### src/rtl/pad_scan_sequencer.sv
// Serial game-pad scan sequencer: periodically latches a NES/SNES pad, clocks out its
// serial bits and publishes an active-low button byte with update/press/error strobes.
module pad_scan_sequencer #(
  parameter int P_LATCH_CYCLES = 396,
  parameter int P_HALF_CYCLES  = 198,
  parameter int P_POLL_CYCLES  = 550000,
  parameter int P_NUM_BITS     = 16
) (
  input  logic       i_clk_33mhz,
  input  logic       i_reset_l,
  input  logic       i_enable,
  input  logic       i_data,
  output logic       o_latch,
  output logic       o_pulse,
  output logic [7:0] o_buttons,
  output logic       o_valid,
  output logic       o_press_event,
  output logic       o_scan_err
);

  localparam logic [2:0] S_IDLE     = 3'd0;
  localparam logic [2:0] S_LATCH    = 3'd1;
  localparam logic [2:0] S_PULSE_LO = 3'd2;
  localparam logic [2:0] S_PULSE_HI = 3'd3;
  localparam logic [2:0] S_DONE     = 3'd4;

  localparam int C_PH_MAX = (P_LATCH_CYCLES > P_HALF_CYCLES) ? P_LATCH_CYCLES : P_HALF_CYCLES;
  localparam int C_PH_W   = (C_PH_MAX > 1) ? $clog2(C_PH_MAX) : 1;
  localparam int C_POLL_W = (P_POLL_CYCLES > 1) ? $clog2(P_POLL_CYCLES) : 1;
  localparam int C_IDX_W  = (P_NUM_BITS > 1) ? $clog2(P_NUM_BITS) : 1;

  localparam logic [C_PH_W-1:0]   C_LATCH_LAST = C_PH_W'(P_LATCH_CYCLES - 1);
  localparam logic [C_PH_W-1:0]   C_HALF_LAST  = C_PH_W'(P_HALF_CYCLES - 1);
  localparam logic [C_POLL_W-1:0] C_POLL_LAST  = C_POLL_W'(P_POLL_CYCLES - 1);
  localparam logic [C_IDX_W-1:0]  C_IDX_LAST   = C_IDX_W'(P_NUM_BITS - 1);

  logic [2:0]            r_state;
  logic [2:0]            w_nextState;
  logic [C_PH_W-1:0]     r_phaseCnt;
  logic [C_POLL_W-1:0]   r_pollCnt;
  logic [C_IDX_W-1:0]    r_bitIdx;
  logic [P_NUM_BITS-1:0] r_shift;
  logic [1:0]            r_dataSync;
  logic                  w_phaseEnd;
  logic                  w_scanEnd;
  logic                  w_idBad;
  logic [7:0]            w_map;

  logic                  r_latch;
  logic                  r_pulse;
  logic [7:0]            r_buttons;
  logic                  r_valid;
  logic                  r_pressEvent;
  logic                  r_scanErr;

  // Pad data is asynchronous; reset to "released" so no phantom press is seen.
  always_ff @(posedge i_clk_33mhz or negedge i_reset_l) begin
    if (!i_reset_l) begin
      r_dataSync <= 2'b11;
    end else begin
      r_dataSync <= {r_dataSync[0], i_data};
    end
  end

  always_ff @(posedge i_clk_33mhz or negedge i_reset_l) begin
    if (!i_reset_l) begin
      r_pollCnt <= '0;
    end else if (!i_enable || (r_pollCnt == C_POLL_LAST)) begin
      r_pollCnt <= '0;
    end else begin
      r_pollCnt <= r_pollCnt + C_POLL_W'(1);
    end
  end

  always_comb begin
    w_nextState = r_state;
    w_phaseEnd  = 1'b0;
    case (r_state)
      S_IDLE: begin
        if (i_enable && (r_pollCnt == '0)) begin
          w_nextState = S_LATCH;
        end
      end
      S_LATCH: begin
        if (r_phaseCnt == C_LATCH_LAST) begin
          w_phaseEnd  = 1'b1;
          w_nextState = S_PULSE_LO;
        end
      end
      S_PULSE_LO: begin
        if (r_phaseCnt == C_HALF_LAST) begin
          w_phaseEnd  = 1'b1;
          w_nextState = S_PULSE_HI;
        end
      end
      S_PULSE_HI: begin
        if (r_phaseCnt == C_HALF_LAST) begin
          w_phaseEnd  = 1'b1;
          w_nextState = (r_bitIdx == C_IDX_LAST) ? S_DONE : S_PULSE_LO;
        end
      end
      S_DONE:  w_nextState = S_IDLE;
      default: w_nextState = S_IDLE;
    endcase
  end

  assign w_scanEnd = (r_state == S_PULSE_HI) && (w_nextState == S_DONE);

  // Bit index wraps on the last bit rather than reaching P_NUM_BITS, so it never overflows.
  always_ff @(posedge i_clk_33mhz or negedge i_reset_l) begin
    if (!i_reset_l) begin
      r_state    <= S_IDLE;
      r_phaseCnt <= '0;
      r_bitIdx   <= '0;
    end else begin
      r_state <= w_nextState;
      if (w_phaseEnd || (r_state == S_IDLE) || (r_state == S_DONE)) begin
        r_phaseCnt <= '0;
      end else begin
        r_phaseCnt <= r_phaseCnt + C_PH_W'(1);
      end
      if (r_state == S_IDLE) begin
        r_bitIdx <= '0;
      end else if ((r_state == S_PULSE_HI) && w_phaseEnd) begin
        r_bitIdx <= (r_bitIdx == C_IDX_LAST) ? '0 : r_bitIdx + C_IDX_W'(1);
      end
    end
  end

  always_ff @(posedge i_clk_33mhz or negedge i_reset_l) begin
    if (!i_reset_l) begin
      r_shift <= '1;
    end else if ((r_state == S_PULSE_LO) && w_phaseEnd) begin
      r_shift[r_bitIdx] <= r_dataSync[1];
    end
  end

  generate
    if (P_NUM_BITS == 16) begin : g_snes
      logic w_unused;
      assign w_unused = ^{r_shift[11:9], r_shift[1]};
      assign w_map   = {r_shift[3], r_shift[2], r_shift[0], r_shift[8],
                        r_shift[5], r_shift[4], r_shift[6], r_shift[7]};
      assign w_idBad = ~&r_shift[15:12];
    end else begin : g_nes
      assign w_map   = {r_shift[3], r_shift[2], r_shift[1], r_shift[0],
                        r_shift[5], r_shift[4], r_shift[6], r_shift[7]};
      assign w_idBad = 1'b0;
    end
  endgenerate

  // Pad strobes come from dedicated flops keyed on the next state so they cannot glitch.
  always_ff @(posedge i_clk_33mhz or negedge i_reset_l) begin
    if (!i_reset_l) begin
      r_latch      <= 1'b0;
      r_pulse      <= 1'b1;
      r_buttons    <= 8'hFF;
      r_valid      <= 1'b0;
      r_pressEvent <= 1'b0;
      r_scanErr    <= 1'b0;
    end else begin
      r_latch      <= (w_nextState == S_LATCH);
      r_pulse      <= (w_nextState != S_PULSE_LO);
      r_valid      <= 1'b0;
      r_pressEvent <= 1'b0;
      r_scanErr    <= 1'b0;
      if (w_scanEnd) begin
        if (w_idBad) begin
          r_scanErr <= 1'b1;
        end else begin
          r_buttons    <= w_map;
          r_valid      <= 1'b1;
          r_pressEvent <= |(r_buttons & ~w_map);
        end
      end
    end
  end

  assign o_latch       = r_latch;
  assign o_pulse       = r_pulse;
  assign o_buttons     = r_buttons;
  assign o_valid       = r_valid;
  assign o_press_event = r_pressEvent;
  assign o_scan_err    = r_scanErr;

endmodule

### config.mk
export PLATFORM = asap7
export DESIGN_NAME = pad_scan_sequencer
export DESIGN_NICKNAME = d
export VERILOG_FILES = /design/src/rtl/pad_scan_sequencer.sv
export SDC_FILE = /design/constraint.sdc
export NUM_CORES = 1
export LEC_CHECK = 0
export BUFFER_PORTS_ARGS = -buffer_cell BUFx3_ASAP7_75t_R
export CORE_UTILIZATION = 60
export CORNER = BC
export CTS_BUF_LIST = BUFx4_ASAP7_75t_R BUFx8_ASAP7_75t_R BUFx16f_ASAP7_75t_R
export DETAILED_ROUTE_END_ITERATION = 16
export GPL_TIMING_DRIVEN = 0
export PLACE_DENSITY = 0.77
export SLEW_MARGIN = 20
export SYNTH_ARGS = -nofsm -noshare
export SYNTH_HDL_FRONTEND = slang
export SYNTH_SLANG_ARGS = --single-unit
### constraint.sdc
# times in ps, capacitances in fF
create_clock -name i_clk_33mhz -period 286 [get_ports i_clk_33mhz]
set_clock_uncertainty 15 [all_clocks]
set_input_delay 57.2 -clock i_clk_33mhz [delete_from_list [all_inputs] [get_ports i_clk_33mhz]]
set_output_delay 57.2 -clock i_clk_33mhz [all_outputs]
set_load 5 [all_outputs]
==> flow_metrics.py, run 1 <==
metrics = {
    "sta": {
        "min_period_ps": 262,
        "setup_tns_ps": 0,
        "worst_pin_slew_ps": 166,
        "setup_slack_ps": 24.4,
        "layout_worst_path_cycle_share_pct": 91.5,
        "grt_setup_unrepaired": "no",
        "relSlewSlack_pct": 48.1,
        "timing.hold.ws_ps": 5.37,
        "fmaxAchievable_ghz": 3.82,
        "setup_violations": 0,
        "hold_violations": 0,
        "maxSlewViolCount": 0,
    },
    "die": {
        "num_io_pins": 17,
        "core_um2": 76.5,
        "die_y_um": 10.9,
        "die_w_um": 10.9,
        "initial_utilization_pct": 61.9,
        "dieArea_um2": 118,
        "rows": 32,
    },
    "drt": {
        "num_vias": 3185,
        "wire_per_inst_um": 1.63,
        "vias_per_cell": 6.82,
        "drc_errors": 0,
        "drtIter0Drc": 143,
        "finalWirelength_um": 760,
        "first_pass_iters": 3,
        "postRouteAntennaNets": 0,
    },
    "worst_hold_path": {
        "min_path_type": "input pin to flip-flop",
        "min_from": "i_data",
    },
    "yosys": {
        "synth_top_area_cell": "DFFASRHQNx1",
        "async_reset_ff_share_pct": 100,
        "netlist_instances": 309,
        "synth.distinct_cells": 33,
        "synth_area_per_cell_um2": 0.153,
        "yosysSeqAreaShare_pct": 50.4,
        "ys_seq_elements": 63,
        "yosys_warnings": 1,
        "synth_top_area_share_pct": 50.4,
        "syn-cell-area_um2": 47.4,
        "synth.area.top_cells": "DFFASRHQNx1 (50%), AOI21x1 (4.7%), NAND2x1 (4.6%)",
        "ys.flop_type": "DFFASRHQNx1",
    },
    "global_routing": {
        "grt_overflow": 0,
        "grt_use_total_pct": 8.29,
        "grt_max_degree": 64,
        "grt_pass1_vias": 2833,
        "grt_pass1_wl_um": 1300,
    },
    "finish": {
        "postLayoutCellArea_um2": 55.1,
        "nets": 403,
        "area_growth_pct": 16.3,
        "antenna_cells": 0,
        "drive_gt1_share_pct": 26.6,
        "layout_common_cells": "DFFASRHQNx1 (63), TIEHIx1 (63), NAND2x1 (25)",
        "post-route-util_pct": 72.0,
    },
    "clocking": {
        "cts_resized": 0,
        "postCtsSetupBuffers": 0,
        "cts_max_path_buffers": 2,
        "cts_tree": "done",
        "path_clk_slew_ps": 15,
        "cts_buffers": 9,
        "cts_sinks": 63,
        "cts-root-buf": "BUFx4",
        "worstSkewPairLatency_ps": 46,
        "cts_max_level": 3,
    },
    "pwr": {
        "netSwitchingFraction_pct": 33.4,
        "leakage_nw": 26.7,
        "power_density_nw_per_um2": 11000,
        "p_clk_share_pct": 40.1,
        "p_sw_mw": 0.202,
        "intPower_mw": 0.404,
        "p_seq_share_pct": 40.2,
        "combPwrFrac_pct": 19.8,
        "worst_ir_drop_vdd_mv": 3.39,
    },
    "placed_design": {
        "post-place-ws_ps": 29.7,
        "dp_hpwl_um": 555,
        "routabilityCongestion": 0.558,
        "io_buffers": 16,
        "placed_area_um2": 53.3,
    },
    "worst_setup_path": {
        "cp.required_ps": 303,
        "crit_start": "r_pollCnt[0]",
        "r2r_start": "r_pollCnt[0]",
        "cp-end-kind": "flip-flop",
        "cp_slowest_cell": "DFFASRHQNx1",
        "slowest_delay_ps": 57,
        "crit_path_max_fanout": 10,
        "cp_num_buf_inv": 1,
        "path_delay_family": "simple AND/OR/NAND/NOR gates",
        "criticalPathCategory": "flip-flop to flip-flop",
        "crit_chain": "OR4x2 -> OR5x1 -> BUFx6f -> OR3x2 -> XOR2x2 -> AND2x2",
        "arrival_ps": 279,
        "worst_setup_path_start_kind": "flip-flop",
    },
    "outcome": {
        "outcome": "finished, final reports clean",
    },
    "flow_run": {
        "drv_cap": 0,
    },
}
-- routing by layer --
layer	part of all wire, %	global-route usage, %	wire [um]
M2	42	21.5	319
M3	48	14.8	364
M4	8.4	2.47	64
M5	1.6	2.29	12
M6	0	0	0
M7	0	0	0
-- final timing paths --
check | endpoint | slack (ps) | depth (start not counted)
worst max-delay path | r_pollCnt[17] | 24 | 6
worst min-delay path | r_dataSync[0] | 5 | 2
worst max register to register | r_pollCnt[17] | 24 | 6
worst min register to register | r_dataSync[1] | 15 | 1
max in group asynchronous | r_dataSync[0] | 164 | 1
min in group asynchronous | o_scan_err | 26 | 1
-- repair_timing --
item | 4_1_cts | 5_1_grt
setup endpoints to repair | 0 | 0
hold buffers | 1 | 0
hold endpoints to repair | 1 | 0
-- cell usage after synthesis, types with 10 or more instances --
cell	number
OR3x1	14
AND3x1	22
OAI21x1	10
DFFASRHQNx1	63
OR4x1	12
NAND2x1	25
AND4x1	13
AOI21x1	19
AND2x2	24
INVx1	24
BUFx2	14
-- metrics by stage --
step | power, mW | instances
after floorplan | 0.347 | 371
after global placement | 0.365 | 451
after detailed placement | 0.367 | 451
after CTS | 0.606 | 467
after global routing | 0.625 | 467
final | 0.606 | 467
-- final cells by class --
cell class                      instances  area, um^2
Buffer                                 15        1.17
Clock buffer                           12        1.44
Clock inverter                          3       0.204
Fill cell                             423        21.5
Inverter                               24        1.05
Multi-Input combinational cell        206        21.2
Sequential cell                        63        23.9
Tap cell                               64        1.87
Tie cell                               63        2.76
Timing Repair Buffer                   17        1.47
-- cell families after synthesis --
logic type / count (synthesis) / synth area share (%)
other: 1 / 0.0924
AO/OA/AOI/OAI: 47 / 11.6
AND/OR/NAND/NOR: 151 / 30.5
XOR/XNOR: 8 / 2.71
buffers and inverters: 39 / 4.68
flip-flops: 63 / 50.4
-- state kept, by name (all words and copies together) (netlist names), 2 cells and up --
register	cells
r_pollCnt	20
r_shift	12
r_phaseCnt	9
o_buttons	8
r_bitIdx	4
r_state	3
r_dataSync	2
-- power groups by stage --
stage,registers [mW],clock network [mW],logic [mW]
finish,0.244,0.243,0.120
global route,0.244,0.256,0.125
CTS,0.243,0.243,0.119
detailed placement,0.249,0,0.118
global placement,0.249,0,0.116
floorplan,0.247,0,0.0998
Power figures use the tool's default switching activity.
==> inputs of run 2 (changes only) <==
--- a/config.mk
+++ b/config.mk
@@ -6,13 +6,14 @@
 export NUM_CORES = 1
 export LEC_CHECK = 0
 export BUFFER_PORTS_ARGS = -buffer_cell BUFx3_ASAP7_75t_R
-export CORE_UTILIZATION = 60
+export CORE_UTILIZATION = 25
 export CORNER = BC
 export CTS_BUF_LIST = BUFx4_ASAP7_75t_R BUFx8_ASAP7_75t_R BUFx16f_ASAP7_75t_R
 export DETAILED_ROUTE_END_ITERATION = 16
 export GPL_TIMING_DRIVEN = 0
-export PLACE_DENSITY = 0.77
+export PLACE_DENSITY = 0.39
 export SLEW_MARGIN = 20
 export SYNTH_ARGS = -nofsm -noshare
 export SYNTH_HDL_FRONTEND = slang
 export SYNTH_SLANG_ARGS = --single-unit
+export TNS_END_PERCENT = 100
==> constraint.sdc (replaced) <==
# times in ps, capacitances in fF
create_clock -name i_clk_33mhz -period 295 [get_ports i_clk_33mhz]
set_clock_uncertainty 15 [all_clocks]
set_input_delay 59 -clock i_clk_33mhz [delete_from_list [all_inputs] [get_ports i_clk_33mhz]]
set_output_delay 59 -clock i_clk_33mhz [all_outputs]
set_load 5 [all_outputs]
==> run 2 against run 1 <==
Against the previous run:
- setup slack improved by 8.3 ps
- clock power fell by 8.6%
- wire length rose by 20%
- first-iteration DRC count fell by 56%
- power fell by 5.3%
- cell area rose by 1.7%
- maximum frequency fell by 0.26%
- largest cell class unchanged
- via count fell by 1.9%
- non-clock buffer count did not move
==> flow_metrics.py, run 2 (synthesis results as in run 1) <==
metrics = {
    "outcome": {
        "outcome": "finished, final reports clean",
    },
    "worst_hold_path": {
        "min_delay_path_depth": 2,
        "min_from": "i_data",
        "min_to": "r_dataSync[0]",
        "min_path_type": "input pin to flip-flop",
    },
    "drt": {
        "drtIter0Drc": 63,
        "vias_per_cell": 6.20,
        "postRouteAntennaNets": 0,
        "wire_per_inst_um": 1.81,
        "num_vias": 3125,
        "first_pass_iters": 2,
        "drc_errors": 0,
        "finalWirelength_um": 912,
    },
    "placed_design": {
        "placed_area_um2": 54.4,
        "routabilityCongestion": 0.515,
        "io_buffers": 16,
        "dp_hpwl_um": 637,
    },
    "finish": {
        "area_growth_pct": 18.2,
        "largestRegisters": "r_pollCnt (20), r_shift (12), r_phaseCnt (9)",
        "largest_reg_flops": 20,
        "nets": 403,
        "layout_common_cells": "DFFASRHQNx1 (63), TIEHIx1 (63), NAND2x1 (25)",
        "post-route-util_pct": 30.2,
        "antenna_cells": 0,
        "top_register": "r_pollCnt",
        "postLayoutCellArea_um2": 56.0,
        "drive_gt1_share_pct": 26.7,
    },
    "clocking": {
        "cts_max_path_buffers": 2,
        "path_clk_slew_ps": 16,
        "cts-root-buf": "BUFx4",
        "postCtsSetupBuffers": 0,
        "cts_tree": "done",
        "cts_max_level": 3,
        "worstSkewPairLatency_ps": 47,
        "cts_buffers": 9,
        "cts_sinks": 63,
    },
    "worst_setup_path": {
        "slowest_delay_ps": 58,
        "r2r_slack_ps": 33,
        "cp_slowest_cell": "DFFASRHQNx1",
        "crit_path_max_fanout": 10,
        "worstReg2RegEnd": "r_pollCnt[17]",
        "cp.required_ps": 313,
        "worst_setup_path_start_kind": "flip-flop",
        "criticalPathCategory": "flip-flop to flip-flop",
        "r2r_start": "r_pollCnt[0]",
        "cp-end-kind": "flip-flop",
        "reg2regPathDepth": 6,
        "arrival_ps": 280,
        "crit_chain": "OR4x2 -> OR5x1 -> BUFx6f -> OR3x2 -> XOR2x2 -> AND2x2",
    },
    "pwr": {
        "intPower_mw": 0.366,
        "worst_ir_drop_vdd_mv": 2.77,
        "power_density_nw_per_um2": 10300,
        "netSwitchingFraction_pct": 36.3,
        "p_sw_mw": 0.208,
        "p_clk_share_pct": 38.7,
        "p_seq_share_pct": 41.2,
        "combPwrFrac_pct": 20.1,
        "leakage_nw": 26.6,
    },
    "global_routing": {
        "grt_overflow": 0,
        "grt_use_total_pct": 4.77,
        "grt_pass1_vias": 2877,
        "grt_max_degree": 64,
        "grt_pass1_wl_um": 1480,
    },
    "sta": {
        "grt_setup_unrepaired": "no",
        "layout_worst_path_cycle_share_pct": 88.9,
        "setup_violations": 0,
        "setup_tns_ps": 0,
        "relSlewSlack_pct": 46.4,
        "worst_pin_slew_ps": 172,
        "hold_violations": 0,
        "min_period_ps": 262,
        "fmaxAchievable_ghz": 3.81,
        "maxSlewViolCount": 0,
    },
    "die": {
        "rows": 50,
        "dieArea_um2": 248,
        "initial_utilization_pct": 25.6,
        "die_y_um": 15.8,
        "core_um2": 185,
        "die_w_um": 15.8,
        "num_io_pins": 17,
    },
    "flow_run": {
        "drv_cap": 0,
    },
}
run 2: cell types whose count changed in the layout (fill, tap and decap cells not counted), sizes merged:
cell  previous run  this run
INV             27        30
BUF             44        42
run 2: worst max-delay path, delay by kind of cell (launching register included):
family | cells | cell delay, ps
XOR/XNOR | 1 | 27
buffers and inverters | 1 | 18
flip-flops | 1 | 58
AND/OR/NAND/NOR | 4 | 127
run 2: timing repair:
| action | CTS | global route |
|---|---|---|
| resized for setup | 0 | 0 |
| endpoints found under the hold margin | 1 | 0 |
| hold buffers | 1 | 0 |
run 2: cell type report:
cell class	count	area, um^2
Fill cell	890	129
Sequential cell	63	23.9
Multi-Input combinational cell	206	21.2
Tap cell	100	2.92
Tie cell	63	2.76
Timing Repair Buffer	17	1.47
Buffer	15	1.17
Clock buffer	10	1.09
Inverter	24	1.05
Clock inverter	6	0.423
run 2: worst max path at each step:
| stage | from | to | slack [ps] | depth (start not counted) |
|---|---|---|---|---|
| after floorplan | r_pollCnt[0] | r_pollCnt[17] | 47 | 6 |
| after detailed placement | r_pollCnt[0] | r_pollCnt[17] | 37 | 6 |
| final | r_pollCnt[0] | r_pollCnt[17] | 33 | 6 |
| after global placement | r_pollCnt[0] | r_pollCnt[17] | 36 | 6 |
| after global routing | r_pollCnt[0] | r_pollCnt[17] | 26 | 6 |
| after CTS | r_pollCnt[0] | r_pollCnt[17] | 32 | 6 |
run 2: power by group through the flow:
stage | Sequential [mW] | Clock, mW | Combinational [mW]
floorplan | 0.240 | 0 | 0.0968
global placement | 0.242 | 0 | 0.115
detailed placement | 0.242 | 0 | 0.116
CTS | 0.237 | 0.230 | 0.116
global route | 0.238 | 0.240 | 0.122
finish | 0.236 | 0.222 | 0.116
run 2: stage by stage:
stage	setup WS, ps	instances	power, mW	hold slack (ps)
finish	32.7	504	0.574	6.54
global route	26.5	504	0.601	2.84
CTS	32.1	504	0.582	4.06
detailed placement	36.7	487	0.358	16.3
global placement	35.8	487	0.357	16.0
floorplan	46.8	371	0.337	15.8
run 2: layer usage:
layer  vias to the layer above  wire length [um]  part of all wire [%]  GRT usage (%)
M1                        1205                 -                     -              -
M2                        1824               408                    45           11.3
M3                          77               436                    48           8.89
M4                          19                43                   4.7           1.28
M5                           0                24                   2.6           1.99
M6                           0                 0                     0              0
M7                           -                 0                     0              0
==> inputs of run 3 (changes only) <==
--- a/config.mk
+++ b/config.mk
@@ -12,6 +12,7 @@
 export DETAILED_ROUTE_END_ITERATION = 16
 export GPL_TIMING_DRIVEN = 0
 export PLACE_DENSITY = 0.39
+export REMOVE_ABC_BUFFERS = 1
 export SLEW_MARGIN = 20
 export SYNTH_ARGS = -nofsm -noshare
 export SYNTH_HDL_FRONTEND = slang
==> run 3 against run 2 <==
Against the previous run:
- wire length grew 1.3%
- first-iteration DRC count up 38%
- sequential share of layout area grew 0.80 points
- cell count shrank 3.2%
- critical path type unchanged
- largest cell class unchanged
==> flow_metrics.py, run 3 (synthesis results as in run 1) <==
metrics = {
    "clocking": {
        "postCtsSetupBuffers": 0,
        "cts_sinks": 63,
        "cts_tree": "done",
        "cts-root-buf": "BUFx4",
        "cts_buffers": 9,
        "cts_max_level": 3,
        "cts_max_path_buffers": 2,
        "worstSkewPairLatency_ps": 47,
        "path_clk_slew_ps": 15,
    },
    "die": {
        "die_w_um": 15.8,
        "rows": 50,
        "initial_utilization_pct": 25.6,
        "core_um2": 185,
        "die_y_um": 15.8,
        "num_io_pins": 17,
        "dieArea_um2": 248,
    },
    "pwr": {
        "p_sw_mw": 0.199,
        "power_density_nw_per_um2": 10600,
        "netSwitchingFraction_pct": 34.0,
        "worst_ir_drop_vdd_mv": 2.27,
        "combPwrFrac_pct": 15.8,
        "power_mw": 0.584,
        "leakage_nw": 25.3,
        "p_seq_share_pct": 43.1,
        "intPower_mw": 0.385,
        "p_clk_share_pct": 41.1,
    },
    "placed_design": {
        "routabilityCongestion": 0.526,
        "place_inst": 472,
        "dp_hpwl_um": 635,
        "placed_area_um2": 53.2,
        "post-place-ws_ps": 23.2,
        "io_buffers": 16,
    },
    "worst_setup_path": {
        "worstReg2RegEnd": "r_pollCnt[17]",
        "r2r_start": "r_pollCnt[0]",
        "r2r_slack_ps": 20,
        "arrival_ps": 294,
        "endpoint": "r_pollCnt[17]",
        "cp-end-kind": "flip-flop",
        "reg2regPathDepth": 5,
        "worst_setup_path_start_kind": "flip-flop",
        "crit_start": "r_pollCnt[0]",
        "cp.required_ps": 313,
        "criticalPathCategory": "flip-flop to flip-flop",
        "crit_path_max_fanout": 10,
    },
    "sta": {
        "fmaxAchievable_ghz": 3.63,
        "layout_worst_path_cycle_share_pct": 93.3,
        "grt_setup_unrepaired": "no",
        "timing.hold.ws_ps": 6.77,
        "relSlewSlack_pct": 40.4,
        "min_period_ps": 275,
        "setup_violations": 0,
        "worst_pin_slew_ps": 191,
        "maxSlewViolCount": 0,
        "hold_violations": 0,
        "setup_slack_ps": 19.7,
        "setup_tns_ps": 0,
    },
    "finish": {
        "fill_cells": 878,
        "postLayoutCellArea_um2": 54.9,
        "nets": 388,
        "largest_reg_flops": 20,
        "drive_gt1_share_pct": 23.7,
        "final_cell_count_no_fill": 488,
        "top_register": "r_pollCnt",
        "layout_common_cells": "DFFASRHQNx1 (63), TIEHIx1 (63), NAND2x1 (25)",
        "antenna_cells": 0,
        "largestRegisters": "r_pollCnt (20), r_shift (12), r_phaseCnt (9)",
        "area_growth_pct": 16.0,
        "post-route-util_pct": 29.7,
    },
    "global_routing": {
        "grt_max_degree": 64,
        "grt_use_total_pct": 4.79,
        "grt_pass1_vias": 2807,
        "grt_overflow": 0,
        "grt_pass1_wl_um": 1480,
    },
    "outcome": {
        "outcome": "finished, final reports clean",
    },
    "drt": {
        "num_vias": 3116,
        "drc_errors": 0,
        "wire_per_inst_um": 1.89,
        "vias_per_cell": 6.39,
        "postRouteAntennaNets": 0,
        "first_pass_iters": 2,
        "drtIter0Drc": 87,
        "finalWirelength_um": 924,
    },
    "flow_run": {
        "drv_cap": 0,
    },
    "worst_hold_path": {
        "min_path_type": "input pin to flip-flop",
    },
}
-- run 3: cell types whose count changed in the layout (fill, tap and decap cells not counted) --
cell and delta:
BUFx8 +2, BUFx2 -14, INVx3 +1, INVx2 -2, INVx4 -2, BUFx6f -1
-- run 3: power by group through the flow --
stage                     Combinational, mW  Clock [mW]  Sequential (mW)
after floorplan                      0.0761           0            0.253
after global placement               0.0921           0            0.257
after detailed placement             0.0923           0            0.257
after CTS                            0.0928       0.248            0.252
after global routing                 0.0982       0.259            0.254
final                                0.0924       0.240            0.251
-- run 3: layout make-up --
class	count	area (um^2)	share of cell area, %
clock buffer	12	1.44	2.63
clock inverter	3	0.204	0.372
inverter	24	1.05	1.91
multi-input combinational	206	21.2	38.6
sequential	63	23.9	43.5
tap	100	2.92	5.31
tie	63	2.76	5.02
timing repair buffer	17	1.47	2.68
-- run 3: repair_timing --
item,CTS,global route
hold endpoints to repair,1,0
resized for setup,0,0
endpoints found under the setup margin,0,0
hold buffers,1,0
-- run 3: worst min-delay path by stage --
stage	from	end	slack, ps	depth (start not counted)
2_1_floorplan	r_dataSync[0]	r_dataSync[1]	16	1
3_3_place_gp	r_dataSync[0]	r_dataSync[1]	17	1
3_5_place_dp	r_dataSync[0]	r_dataSync[1]	16	1
4_1_cts	i_data	r_dataSync[0]	5	2
5_1_grt	i_data	r_dataSync[0]	3	2
6_report	i_data	r_dataSync[0]	7	2
-- run 3: routing by layer --
metal	global-route usage, %	wire length (um)	part of all wire, %
M2	12.2	443	48
M6	0	0	0
M5	1.88	24	2.6
M7	0	0	0
M3	8.28	418	45
M4	1.36	38	4.1
-- run 3: critical path: stages (launching register included) --
cell         delay (ps)
DFFASRHQNx1          56
OR4x2                45
OR5x1                58
OR3x2                43
XOR2x2               28
AND2x2               14
